File: src/rtl/branch_cond_unit_pkg.sv
// Shared definitions for branch_cond_unit: compare flags, branch condition codes, FSM states.
package branch_cond_unit_pkg;

  localparam int unsigned CMP_W  = 2;
  localparam int unsigned COND_W = 3;
  localparam int unsigned CNT_W  = 4;

  // Comparator result encodings; 2'b00 is "no valid compare yet"
  localparam logic [CMP_W-1:0] CMP_EQ = 2'b01;
  localparam logic [CMP_W-1:0] CMP_L  = 2'b10;
  localparam logic [CMP_W-1:0] CMP_G  = 2'b11;

  typedef enum logic [COND_W-1:0] {
    BR_NEVER  = 3'd0,
    BR_EQ     = 3'd1,
    BR_NE     = 3'd2,
    BR_LT     = 3'd3,
    BR_GE     = 3'd4,
    BR_GT     = 3'd5,
    BR_LE     = 3'd6,
    BR_ALWAYS = 3'd7
  } br_cond_e;

  typedef enum logic [1:0] {
    BCU_IDLE     = 2'd0,
    BCU_REDIRECT = 2'd1,
    BCU_FLUSH    = 2'd2
  } bcu_state_e;

endpackage

File: src/rtl/branch_cond_unit_cond_eval.sv
// Combinational evaluation of a branch condition code against the compare flags.
module branch_cond_unit_cond_eval
  import branch_cond_unit_pkg::*;
(
  input  logic [CMP_W-1:0]  flags,
  input  logic [COND_W-1:0] br_cond,
  output logic              taken
);

  logic is_eq;
  logic is_l;
  logic is_g;

  assign is_eq = (flags == CMP_EQ);
  assign is_l  = (flags == CMP_L);
  assign is_g  = (flags == CMP_G);

  // An unrecognised flags value leaves all three terms low, so only ALWAYS is taken
  always_comb begin
    taken = 1'b0;
    case (br_cond_e'(br_cond))
      BR_NEVER:  taken = 1'b0;
      BR_EQ:     taken = is_eq;
      BR_NE:     taken = is_l | is_g;
      BR_LT:     taken = is_l;
      BR_GE:     taken = is_eq | is_g;
      BR_GT:     taken = is_g;
      BR_LE:     taken = is_eq | is_l;
      BR_ALWAYS: taken = 1'b1;
      default:   taken = 1'b0;
    endcase
  end

endmodule

File: src/rtl/branch_cond_unit.sv
// Branch condition unit: flags register, taken-branch redirect handshake and timed flush.
// Optional macro CMP_BYPASS_EN lets a same-cycle compare write feed the branch evaluation.
module branch_cond_unit
  import branch_cond_unit_pkg::*;
#(
  parameter int unsigned ADDR_W       = 32,
  parameter int unsigned FLUSH_CYCLES = 2
) (
  input  logic              clk,
  input  logic              rst,
  input  logic [CMP_W-1:0]  cmp_in,
  input  logic              cmp_we,
  input  logic              br_valid,
  input  logic [COND_W-1:0] br_cond,
  input  logic [ADDR_W-1:0] br_pc,
  input  logic [ADDR_W-1:0] br_offset,
  output logic              br_ready,
  output logic              redirect_valid,
  output logic [ADDR_W-1:0] redirect_pc,
  input  logic              redirect_ready,
  output logic              flush,
  output logic              stall,
  output logic [CMP_W-1:0]  flags_out
);

  bcu_state_e       state;
  logic [CMP_W-1:0] flags;
  logic [CNT_W-1:0] cnt;
  logic [CMP_W-1:0] eval_flags;
  logic             taken;

`ifdef CMP_BYPASS_EN
  assign eval_flags = cmp_we ? cmp_in : flags;
  assign br_ready   = (state == BCU_IDLE);
`else
  // A flags write in IDLE holds decode off one cycle so the branch sees the new flags
  assign eval_flags = flags;
  assign br_ready   = (state == BCU_IDLE) && !cmp_we;
`endif

  assign stall     = !br_ready;
  assign flags_out = flags;

  branch_cond_unit_cond_eval u_cond_eval (
    .flags   (eval_flags),
    .br_cond (br_cond),
    .taken   (taken)
  );

  always_ff @(posedge clk) begin
    if (rst) begin
      state          <= BCU_IDLE;
      flags          <= '0;
      cnt            <= '0;
      redirect_valid <= 1'b0;
      redirect_pc    <= '0;
      flush          <= 1'b0;
    end else begin
      if (cmp_we) flags <= cmp_in;
      case (state)
        BCU_IDLE: begin
          if (br_valid && br_ready && taken) begin
            redirect_pc    <= br_pc + br_offset;
            redirect_valid <= 1'b1;
            state          <= BCU_REDIRECT;
          end
        end
        BCU_REDIRECT: begin
          if (redirect_ready) begin
            redirect_valid <= 1'b0;
            flush          <= 1'b1;
            cnt            <= CNT_W'(FLUSH_CYCLES);
            state          <= BCU_FLUSH;
          end
        end
        BCU_FLUSH: begin
          // Last flush cycle is the one that sees cnt == 1
          if (cnt <= CNT_W'(1)) begin
            flush <= 1'b0;
            cnt   <= '0;
            state <= BCU_IDLE;
          end else begin
            cnt <= cnt - CNT_W'(1);
          end
        end
        default: state <= BCU_IDLE;
      endcase
    end
  end

endmodule
File: config.mk
export PLATFORM = asap7
export DESIGN_NAME = branch_cond_unit
export DESIGN_NICKNAME = d
export VERILOG_FILES = /design/src/rtl/branch_cond_unit_pkg.sv /design/src/rtl/branch_cond_unit_cond_eval.sv /design/src/rtl/branch_cond_unit.sv
export SDC_FILE = /design/constraint.sdc
export NUM_CORES = 1
export LEC_CHECK = 0
export ABC_AREA = 1
export BUFFER_PORTS_ARGS = -buffer_cell BUFx2_ASAP7_75t_R
export CAP_MARGIN = 10
export CORE_MARGIN = 1.5
export CORE_UTILIZATION = 40
export CORNER = BC
export DETAILED_ROUTE_END_ITERATION = 12
export PLACE_DENSITY = 0.71
export SLEW_MARGIN = 10
export SYNTH_ARGS = -nofsm -noshare
export SYNTH_HDL_FRONTEND = slang
export SYNTH_HIERARCHICAL = 1
export SYNTH_MINIMUM_KEEP_SIZE = 0
export SYNTH_SLANG_ARGS = --single-unit
File: constraint.sdc
# times in ps, capacitances in fF
create_clock -name clk -period 268 [get_ports clk]
set_input_delay 53.6 -clock clk [delete_from_list [all_inputs] [get_ports clk]]
set_output_delay 53.6 -clock clk [all_outputs]
set_load 0.5 [all_outputs]
==> summary.md, run 1 <==
| Metric | Value |
|---|---|
| Status | complete, no violations |
| Netlist Area Pre-Place | 74.1 um2 |
| Unrepaired setup endpoints after global routing | no |
| Leakage power figure | 54.7 nW |
| Via count | 5,509 |
| Req. time, crit path | 303 ps |
| Synth Net Count | 742 |
| Iteration-0 DRC Markers | 72 |
| CP arrival | 256 ps |
| Setup Buffers After CTS | 0 |
| Worst VDD drop | 2.64 mV |
| Row count | 49 |
| Top cell type's share of synthesized area | 0.165 |
| Sequential share of the synthesized area | 0.165 |
| Xor/xnor share of the synthesized area | 0.136 |
| Die Y | 16.6 um |
| Minimum clock period after layout | 221 ps |
| Period utilization | 0.824 |
| First-pass GRT wire length | 2.54 mm |
| Clock sink total | 42 |
| M3 WL post-DR | 697 um |
| Clock skew | 2.10 ps |
| Clk buf depth | 2 |
| DP Worst Slack | 21.4 ps |
| Synth warn | 33 |
| CP max stage delay | 38 ps |
| Setup Crit Path Kind | reg -> reg |
| HPWL Detailed | 1.41 mm |
| Top-Level Pins | 112 |
| CTS Root Cell | BUFx4 |
| Area contributors post-synth | DFFHQNx1 17%, AOI21x1 12%, NAND2x1 9.2% |
| Reg area | 12.2 um2 |
| Post-synthesis simple-gate area fraction | 0.301 |
| CTS Hold Bufs | 0 |
| Top-count cell post-synth | INVx1 |
| DRC | 0 |
| Crit Path Max Fanout | 32 |
| Post-synthesis compound-gate area fraction | 0.314 |
| Core ar. | 179 um2 |
| Upper clock frequency limit | 4530 MHz |
| Gr usage total | 0.0695 |
| Adder-cell share of the synthesized area | 0.00275 |
| Setup_tns | 0 ps |
| Slowest CP cell | DFFHQNx1 |
| Port bufs | 111 |
| Clock Pin Slew Worst Setup and Hold Paths | 17 ps |
| Worst path cell trace | INVx1 > INVx1 > NAND2x1 > NOR2x1 > OAI21x1 > NAND3x1 > AND3x1 > INVx2 > BUFx6f > AO21x1 > AOI21x1 |
| R2R depth | 11 |
| Count of cell types in the netlist | 29 |
| Worst-Skew Late Latency | 42 ps |
| Highest metal used | M5 |
| Crit end category | flip-flop |
| Post-Layout Cell Count | 878 |
| Cell Pwr Density | 9630 mW/mm2 |
| CP most frequent cell | INVx1 |
| Yosys top cell by area | DFFHQNx1 |
| Via density | 6.27 |
| Ys flop type | DFFHQNx1 |
| Share of cells above drive strength 1 | 0.373 |
| Critical Path Start Type | flip-flop |
| Hold Crit Depth | 2 |
| Min-delay worst type | in -> reg |
| Slew HR | 0.797 |
| CTS H-tree lvls | 2 |
| Yosys reg bits | 42 |
| Max Cap Violations | 0 |
| Synth top cells by count | 98 x INVx1, 78 x NAND2x1, 78 x NOR2x1 |
| Largest net degree at the start of global routing | 33 |
| Placed Area | 84.9 um2 |
| WL M2 | 676 um |
| Final net count | 856 |
| # diodes | 0 |
| Final setup fails | 0 |
| Length of routed M4 wiring | 115 um |
| Total Wirelength | 1.55 mm |
| Filler cells | 1,045 |
| Post-route ant nets | 0 |
| Area delta synth->final | 15.4% |
| Hold slack | 24.9 ps |
| Router iterations before antenna repair | 3 |
| WL per Instance | 1.77 um |
| Final Worst Setup Slack | 47.2 ps |
| Synth Instances | 667 |
| CTS resizes | 0 |
| CTS tree | built |
| Fraction of registers with async set/reset | 0 |
| Largest family of logic cells by synthesized area | compound AO/OA/AOI/OAI gates |
| Initial core utilization | 0.413 |
| Grt ovf | 0 |
| Die W | 16.6 um |
| Inst Count DP | 872 |
| Area of the multi-input gates | 55.9 um2 |
| Least-Margin Pin Slew | 65.0 ps |
| CTS buffer count | 5 |
| GPL Wtd Cong | 0.577 |
| Final Max Tran Viols | 0 |
| Post-Layout Inst Area | 85.5 um2 |
| Synth Area per Inst | 0.111 um2 |
| Number of global-route vias before repair | 5,238 |
| DIE AREA | 276 um2 |
| Final hold violations | 0 |
routing by layer:
metal	track usage	up-vias
M1	-	2317
M2	0.170	2912
M3	0.130	226
M4	0.0164	54
M5	0.0216	0
M6	0	0
M7	0	-
metrics by stage:
stage / util / power, mW
global route: 0.477 / 0.851
detailed placement: 0.473 / 0.705
floorplan: - / 0.613
global placement: 0.473 / 0.702
finish: 0.477 / 0.823
CTS: 0.477 / 0.827
worst paths after layout:
path,from,endpoint,slack [ps]
setup / recovery,flags_out[1],redirect_pc[29],47
hold / removal,cmp_in[1],flags_out[1],25
setup reg to reg,flags_out[1],redirect_pc[29],47
hold reg to reg,redirect_pc[1],redirect_pc[1],36
cells in the final DEF (no fill, tap or decap), types with 6 or more instances in the layout:
cell type	Yosys	layout
BUFx2	8	111
INVx1	98	98
NAND2x1	78	78
NOR2x1	78	78
AOI21x1	76	76
OAI21x1	56	56
DFFHQNx1	42	42
AO21x1	39	39
OA21x2	39	39
XOR2x2	34	34
NAND2x2	21	21
XNOR2x2	18	18
AND2x2	15	15
NOR2x2	15	15
INVx2	12	12
OR2x2	6	6
XNOR2x1	6	6
cell type report:
cell class,instances,area share
Sequential cell,42,0.143
Multi-Input combinational cell,502,0.654
Tap cell,98,0.0334
Clock buffer,6,0.00733
Timing Repair Buffer,117,0.101
Inverter,113,0.0609
critical path, delay by kind of cell (launching register included):
family	cells	cell delay (ps)
compound gates	3	47
flops	1	38
buf+inv	4	59
simple gates	4	52
state kept, by name, indices dropped and copies added, names as in the netlist:
register,flops
redirect_valid,1
state,2
redirect_pc,32
cnt,4
flags_out,2
flush,1
report_power, final:
part           internal [mW]  total (mW)  leakage, nW  switching [mW]
registers              0.253       0.258         6.89         0.00510
clock network         0.0540       0.129        0.468          0.0750
logic                  0.180       0.436         47.3           0.256
total                  0.487       0.823         54.7           0.336
logic make-up after synthesis:
logic type | Yosys count
flops | 42
compound gates | 214
buf+inv | 123
simple gates | 225
fa+ha+maj | 1
xor+xnor | 62
No activity file was read; power rests on OpenSTA's default activity.
==> inputs of run 2 (changes only) <==
--- a/config.mk
+++ b/config.mk
@@ -5,14 +5,14 @@
 export SDC_FILE = /design/constraint.sdc
 export NUM_CORES = 1
 export LEC_CHECK = 0
-export ABC_AREA = 1
+export ABC_AREA = 0
 export BUFFER_PORTS_ARGS = -buffer_cell BUFx2_ASAP7_75t_R
 export CAP_MARGIN = 10
 export CORE_MARGIN = 1.5
 export CORE_UTILIZATION = 40
 export CORNER = BC
 export DETAILED_ROUTE_END_ITERATION = 12
-export PLACE_DENSITY = 0.71
+export PLACE_DENSITY = 0.75
 export SLEW_MARGIN = 10
 export SYNTH_ARGS = -nofsm -noshare
 export SYNTH_HDL_FRONTEND = slang
==> constraint.sdc (replaced) <==
# times in ps, capacitances in fF
create_clock -name clk -period 180 [get_ports clk]
set_input_delay 36 -clock clk [delete_from_list [all_inputs] [get_ports clk]]
set_output_delay 36 -clock clk [all_outputs]
set_load 0.5 [all_outputs]
==> run 2 against run 1 <==
- the flow now finishes with violations (negative setup slack)
- non-clock buffer count grew 120
- cell area decreased by 5.8%
- worst setup slack lost 72 ps
- clock-buffer cell count is 1 higher
- critical path type is now in -> reg
- critical endpoint is now redirect_pc[24]
- largest power group unchanged
- highest routed layer unchanged
==> summary.md, run 2 <==
| Metric | Value |
|---|---|
| Status | finished with violations |
| Failing checks | negative setup slack |
| Post-Layout Inst Area | 80.6 um2 |
| Count of cell types in the netlist | 38 |
| Unrepaired setup endpoints after global routing | yes |
| Synth warn | 33 |
| Period utilization | 1.14 |
| Final hold violations | 0 |
| CTS buffer count | 5 |
| Upper clock frequency limit | 4870 MHz |
| Req. time, crit path | 221 ps |
| Die Y | 15.0 um |
| CTS Hold Bufs | 0 |
| Cell Pwr Density | 15,200 mW/mm2 |
| Ys flop type | DFFHQNx1 |
| DRC | 0 |
| Setup Crit Path Kind | in -> reg |
| DIE AREA | 226 um2 |
| Top-count cell post-synth | AND2x2 |
| Slew HR | 0.862 |
| Min-delay worst type | in -> reg |
| Clock skew | 2.63 ps |
| Most frequent cells in the layout | 117 x BUFx3, 111 x BUFx2, 64 x AND2x2, 49 x AO21x1, 45 x INVx1 |
| Gr usage total | 0.0735 |
| Top-Level Pins | 112 |
| CTS Root Cell | BUFx4 |
| Port bufs | 111 |
| Synth Area per Inst | 0.121 um2 |
| Number of global-route vias before repair | 4,880 |
| Setup_tns | -514 ps |
| Sequential share of the synthesized area | 0.212 |
| Via density | 6.39 |
| Largest net degree at the start of global routing | 27 |
| Router iterations before antenna repair | 4 |
| Area contributors post-synth | DFFHQNx1 21%, XOR2x2 11%, AND2x2 9.8% |
| Most common library cell in the layout ignoring fill and taps | BUFx3 |
| Iteration-0 DRC Markers | 72 |
| Area delta synth->final | 39.5% |
| CTS H-tree lvls | 2 |
| Crit Path Max Fanout | 4 |
| Via count | 5,092 |
| Row count | 44 |
| CP arrival | 246 ps |
| Leakage power figure | 58.6 nW |
| Final Power | 1.23 mW |
| Clock Pin Slew Worst Setup and Hold Paths | 17 ps |
| Yosys top cell by area | DFFHQNx1 |
| Worst-Skew Late Latency | 42 ps |
| Netlist Area Pre-Place | 57.8 um2 |
| CTS tree | built |
| Top cell type's share of synthesized area | 0.212 |
| Placed Area | 78.2 um2 |
| HPWL Detailed | 1.21 mm |
| Synth top cells by count | 65 x AND2x2, 50 x AO21x1, 47 x INVx1 |
| WL per Instance | 1.74 um |
| Grt ovf | 0 |
| Crit end category | flip-flop |
| Final Max Tran Viols | 0 |
| Worst VDD drop | 3.87 mV |
| Least-Margin Pin Slew | 44.1 ps |
| # diodes | 0 |
| Final setup fails | 33 |
| Initial core utilization | 0.406 |
| DP Worst Slack | -78.7 ps |
| Final Worst Setup Slack | -25.2 ps |
| R2R depth | 8 |
| Die W | 15.0 um |
| Fraction of registers with async set/reset | 0 |
| Minimum clock period after layout | 205 ps |
| Post-Layout Cell Count | 797 |
| Top flop regs | redirect_pc (32), cnt (4) |
| Clk buf depth | 2 |
| Yosys reg bits | 42 |
| Critical Path Start Type | primary input |
| Final net count | 783 |
| GPL Wtd Cong | 0.588 |
| Top reg by flops | redirect_pc |
| Hold Crit Depth | 2 |
| Clock sink total | 42 |
| Synth Net Count | 553 |
| Core ar. | 142 um2 |
| Share of cells above drive strength 1 | 0.661 |
| Inst Count DP | 780 |
| Post-route ant nets | 0 |
| Synth Instances | 478 |
| Max reg flops | 32 |
| Max Cap Violations | 0 |
| Total Wirelength | 1.39 mm |
| First-pass GRT wire length | 2.23 mm |
==> run 2: cell types whose count changed in the layout (fill, tap and decap cells not counted), moves of 29 or more <==
cell | before | now
BUFx3 | 5 | 117
NOR2x1 | 78 | 10
AOI21x1 | 76 | 19
NAND2x1 | 78 | 21
OAI21x1 | 56 | 2
INVx1 | 98 | 45
AND2x2 | 15 | 64
MAJx2 | 0 | 29
==> run 2: layer usage <==
| layer | part of all wire | GRT usage | vias to the layer above | routed length, um |
|---|---|---|---|---|
| M1 | - | - | 2097 | - |
| M2 | 0.39 | 0.157 | 2640 | 535 |
| M3 | 0.48 | 0.155 | 290 | 672 |
| M4 | 0.082 | 0.0177 | 65 | 114 |
| M5 | 0.047 | 0.0253 | 0 | 65 |
| M6 | 0 | 0 | 0 | 0 |
| M7 | 0 | 0 | - | 0 |
==> run 2: area by class of cell <==
type,count,area (um2)
clock buffer,7,0.656
timing repair buffer,237,20.1
tap,88,2.57
multi-input combinational,373,42.7
sequential,42,12.2
clock inverter,1,0.0729
fill,768,61.8
inverter,49,2.20
==> run 2: logic make-up (layout without fill, tap and decap cells) <==
kind of cell             count (synthesis)  count (layout)  share of synthesized area
buffers and inverters                   63             294                     0.0568
AND/OR/NAND/NOR                        141             141                      0.220
flip-flops                              42              42                      0.212
AO/OA/AOI/OAI                          143             143                      0.277
adder cells (fa/ha/maj)                 30              30                     0.0694
XOR/XNOR                                59              59                      0.165
==> run 2: worst max-delay path, cell delays in order <==
cell	delay (ps)
BUFx12f	10
AND2x4	14
FAx1	22
INVx2	7
MAJx2	19
MAJx2	19
AO21x2	18
AO221x2	28
AO21x2	20
OR4x1	24
OA211x2	27
==> run 2: report_power, final <==
part / internal (mW) / switching (mW)
clock: 0.0839 / 0.113
combinational: 0.390 / 0.254
sequential: 0.376 / 0.00927
total: 0.851 / 0.376
==> run 2: metrics by stage <==
stage          hold WS [ps]  utilization
3_3_place_gp           41.5        0.549
2_1_floorplan          40.2            -
4_1_cts                12.1        0.563
6_report               12.7        0.566
5_1_grt                10.8        0.566
3_5_place_dp           42.2        0.549
==> run 2: worst paths after layout <==
| path | start | endpoint | slack, ps |
|---|---|---|---|
| max | br_pc[0] | redirect_pc[24] | -25 |
| min | cmp_in[1] | flags_out[1] | 13 |
| max reg2reg | flags_out[1] | redirect_pc[30] | -21 |
| min reg2reg | cnt[3] | cnt[3] | 42 |
==> run 2: repair_timing <==
| action | CTS | global route |
|---|---|---|
| pin swaps | 7 | 12 |
| gates cloned | 2 | 0 |
| endpoints found under the setup margin | 35 | 34 |
| resized for setup | 21 | 1 |
| setup buffers | 4 | 4 |
==> inputs of run 3 (changes only) <==
--- a/config.mk
+++ b/config.mk
@@ -6,13 +6,14 @@
 export NUM_CORES = 1
 export LEC_CHECK = 0
 export ABC_AREA = 0
-export BUFFER_PORTS_ARGS = -buffer_cell BUFx2_ASAP7_75t_R
 export CAP_MARGIN = 10
 export CORE_MARGIN = 1.5
 export CORE_UTILIZATION = 40
 export CORNER = BC
 export DETAILED_ROUTE_END_ITERATION = 12
-export PLACE_DENSITY = 0.75
+export DONT_BUFFER_PORTS = 1
+export PLACE_DENSITY = 0.68
+export SKIP_CTS_REPAIR_TIMING = 1
 export SLEW_MARGIN = 10
 export SYNTH_ARGS = -nofsm -noshare
 export SYNTH_HDL_FRONTEND = slang
==> run 3 against run 2 <==
- the flow still finishes with violations (negative setup slack)
- hold slack worse by 4.3 ps
- first-iteration DRC count is 25% higher
- via count is 13% lower
- critical path depth is 2 lower
- die area stayed put
- core utilization is 8.4 points lower
- sequential cell count stayed put
- sequential share of layout area is 2.6 points higher
- combinational power is 19% lower
- maximum frequency is 3.7% higher
- clock-buffer cell count stayed put
- largest cell class unchanged
- largest power group unchanged
==> summary.md, run 3 (synthesized netlist as in run 2, its figures left out) <==
| Metric | Value |
|---|---|
| Status | finished with violations |
| Failing checks | negative setup slack |
| R2R depth | 9 |
| Initial core utilization | 0.406 |
| Final net count | 630 |
| Final Max Tran Viols | 0 |
| Clock sink total | 42 |
| Leakage power figure | 49.5 nW |
| DIE AREA | 226 um2 |
| Gate power share | 0.443 |
| Hold slack | 8.44 ps |
| Clk pwr share | 0.231 |
| Via count | 4,441 |
| Delay-heaviest family, CP | compound AO/OA/AOI/OAI gates |
| CP arrival | 234 ps |
| Gr usage total | 0.0692 |
| Sw frac | 0.288 |
| Top reg by flops | redirect_pc |
| Inst Count DP | 628 |
| First-pass GRT wire length | 2.05 mm |
| Total Wirelength | 1.32 mm |
| Critical Path Start Type | flip-flop |
| Max Cap Violations | 0 |
| Top-Level Pins | 112 |
| Grt ovf | 0 |
| Minimum clock period after layout | 198 ps |
| Pint | 842 uW |
| GPL Wtd Cong | 0.550 |
| Post-route ant nets | 0 |
| CP max stage delay | 42 ps |
| DRC | 0 |
| Reg power frac | 0.326 |
| M3 usage | 0.144 |
| Req. time, crit path | 216 ps |
| Core ar. | 142 um2 |
| Worst-Skew Late Latency | 42 ps |
| Clock Pin Slew Worst Setup and Hold Paths | 19 ps |
| Via density | 6.90 |
| # diodes | 0 |
| Least-Margin Pin Slew | 59.7 ps |
| Share of cells above drive strength 1 | 0.567 |
| CTS tree | built |
| Upper clock frequency limit | 5050 MHz |
| Endpoint, Worst Hold | cnt[3] |
| Final setup fails | 33 |
| Post-Layout Cell Count | 644 |
| M2 usage in global routing | 0.136 |
| Slowest CP cell | DFFHQNx1 |
| Clk buf depth | 2 |
| Unrepaired setup endpoints after global routing | yes |
| Cell Pwr Density | 17,200 mW/mm2 |
| Most frequent cells in the layout | 71 x BUFx3, 64 x AND2x2, 50 x AO21x1, 45 x INVx1, 42 x DFFHQNx1 |
| Iteration-0 DRC Markers | 90 |
| Port bufs | 0 |
| Largest net degree at the start of global routing | 24 |
| HPWL Detailed | 1.14 mm |
| Router iterations before antenna repair | 4 |
| Worst VDD drop | 4.56 mV |
| Min-delay worst type | in -> reg |
| Reg2Reg Setup Slack | -18 ps |
| Slew HR | 0.813 |
| Number of global-route vias before repair | 4,272 |
| Worst path cell trace | INVx2 > INVx1 > OA211x2 > AO221x2 > NAND3x2 > NOR2x1 > AO221x1 > INVx1 > OA211x2 |
| Period utilization | 1.10 |
| Crit path buffers/inverters | 3 |
| Die W | 15.0 um |
| Top flop regs | redirect_pc (32), cnt (4) |
| Area delta synth->final | 18.9% |
| CTS Root Cell | BUFx4 |
| Die Y | 15.0 um |
| Crit Path Max Fanout | 5 |
| Hold Crit Depth | 4 |
| Most common library cell in the layout ignoring fill and taps | BUFx3 |
| Clock skew | 2.47 ps |
| Row count | 44 |
| Reg-to-Reg Start | flags_out[1] |
| Post-layout util | 0.482 |
| Setup Crit Path Kind | reg -> reg |
| Crit end category | flip-flop |
| Busiest grt layer | M3 |
| CTS H-tree lvls | 2 |
| WL per Instance | 2.05 um |
| Sw Pwr | 340 uW |
| Worst r2r dst | redirect_pc[24] |
| Final hold violations | 0 |
| GR Util M4 | 0.0265 |
| Worst min-delay path startpoint | redirect_ready |
| Max reg flops | 32 |
| Final Worst Setup Slack | -17.9 ps |
| CTS buffer count | 5 |
run 3: cell types whose count changed in the layout (fill, tap and decap cells not counted), moves of 2 or more:
cell,delta
BUFx2,-105
BUFx3,-46
BUFx12,+2
BUFx6f,-2
BUFx12f,-3
run 3: power groups by stage:
stage	Sequential, mW	Combinational (mW)	Clock, mW
5_1_grt	0.385	0.546	0.286
3_5_place_dp	0.399	0.517	0
6_report	0.385	0.524	0.273
4_1_cts	0.385	0.518	0.276
2_1_floorplan	0.398	0.409	0
3_3_place_gp	0.398	0.513	0
run 3: worst max path at each step:
stage / start / end / slack, ps / cells after the start
3_3_place_gp: br_pc[0] / redirect_pc[24] / -62 / 10
6_report: flags_out[1] / redirect_pc[24] / -18 / 9
3_5_place_dp: br_pc[0] / redirect_pc[24] / -65 / 10
4_1_cts: flags_out[1] / redirect_pc[22] / -23 / 8
5_1_grt: flags_out[1] / redirect_pc[0] / -23 / 8
2_1_floorplan: br_pc[0] / redirect_pc[24] / -67 / 10
run 3: metal layers:
layer	vias to the layer above	part of all wire	routed length, um
M1	1791	-	-
M6	0	0	0
M2	2335	0.35	462
M4	74	0.10	134
M7	-	0	0
M5	0	0.074	98
M3	241	0.47	623
run 3: stage by stage:
step / power, mW / TNS (ps) / cell area (um2) / worst slack, ps
final: 1.18 / -443 / 68.7 / -17.9
after floorplan: 0.807 / -940 / 58.7 / -66.6
after global placement: 0.911 / -1190 / 66.5 / -62.3
after detailed placement: 0.916 / -1220 / 66.5 / -65.1
after global routing: 1.22 / -631 / 68.7 / -23.3
after CTS: 1.18 / -505 / 67.8 / -23.1
run 3: tightest hold or removal path, delay by kind of cell:
family / cells / cell delay [ps]
buffers and inverters: 1 / 5
and+or+nand+nor: 3 / 23
run 3: layout make-up:
type | instances | area (um2)
Fill cell | 741 | 73.7
Multi-Input combinational cell | 373 | 42.7
Sequential cell | 42 | 12.2
Timing Repair Buffer | 84 | 7.64
Tap cell | 88 | 2.57
Inverter | 49 | 2.20
Clock buffer | 7 | 0.977
Clock inverter | 1 | 0.321
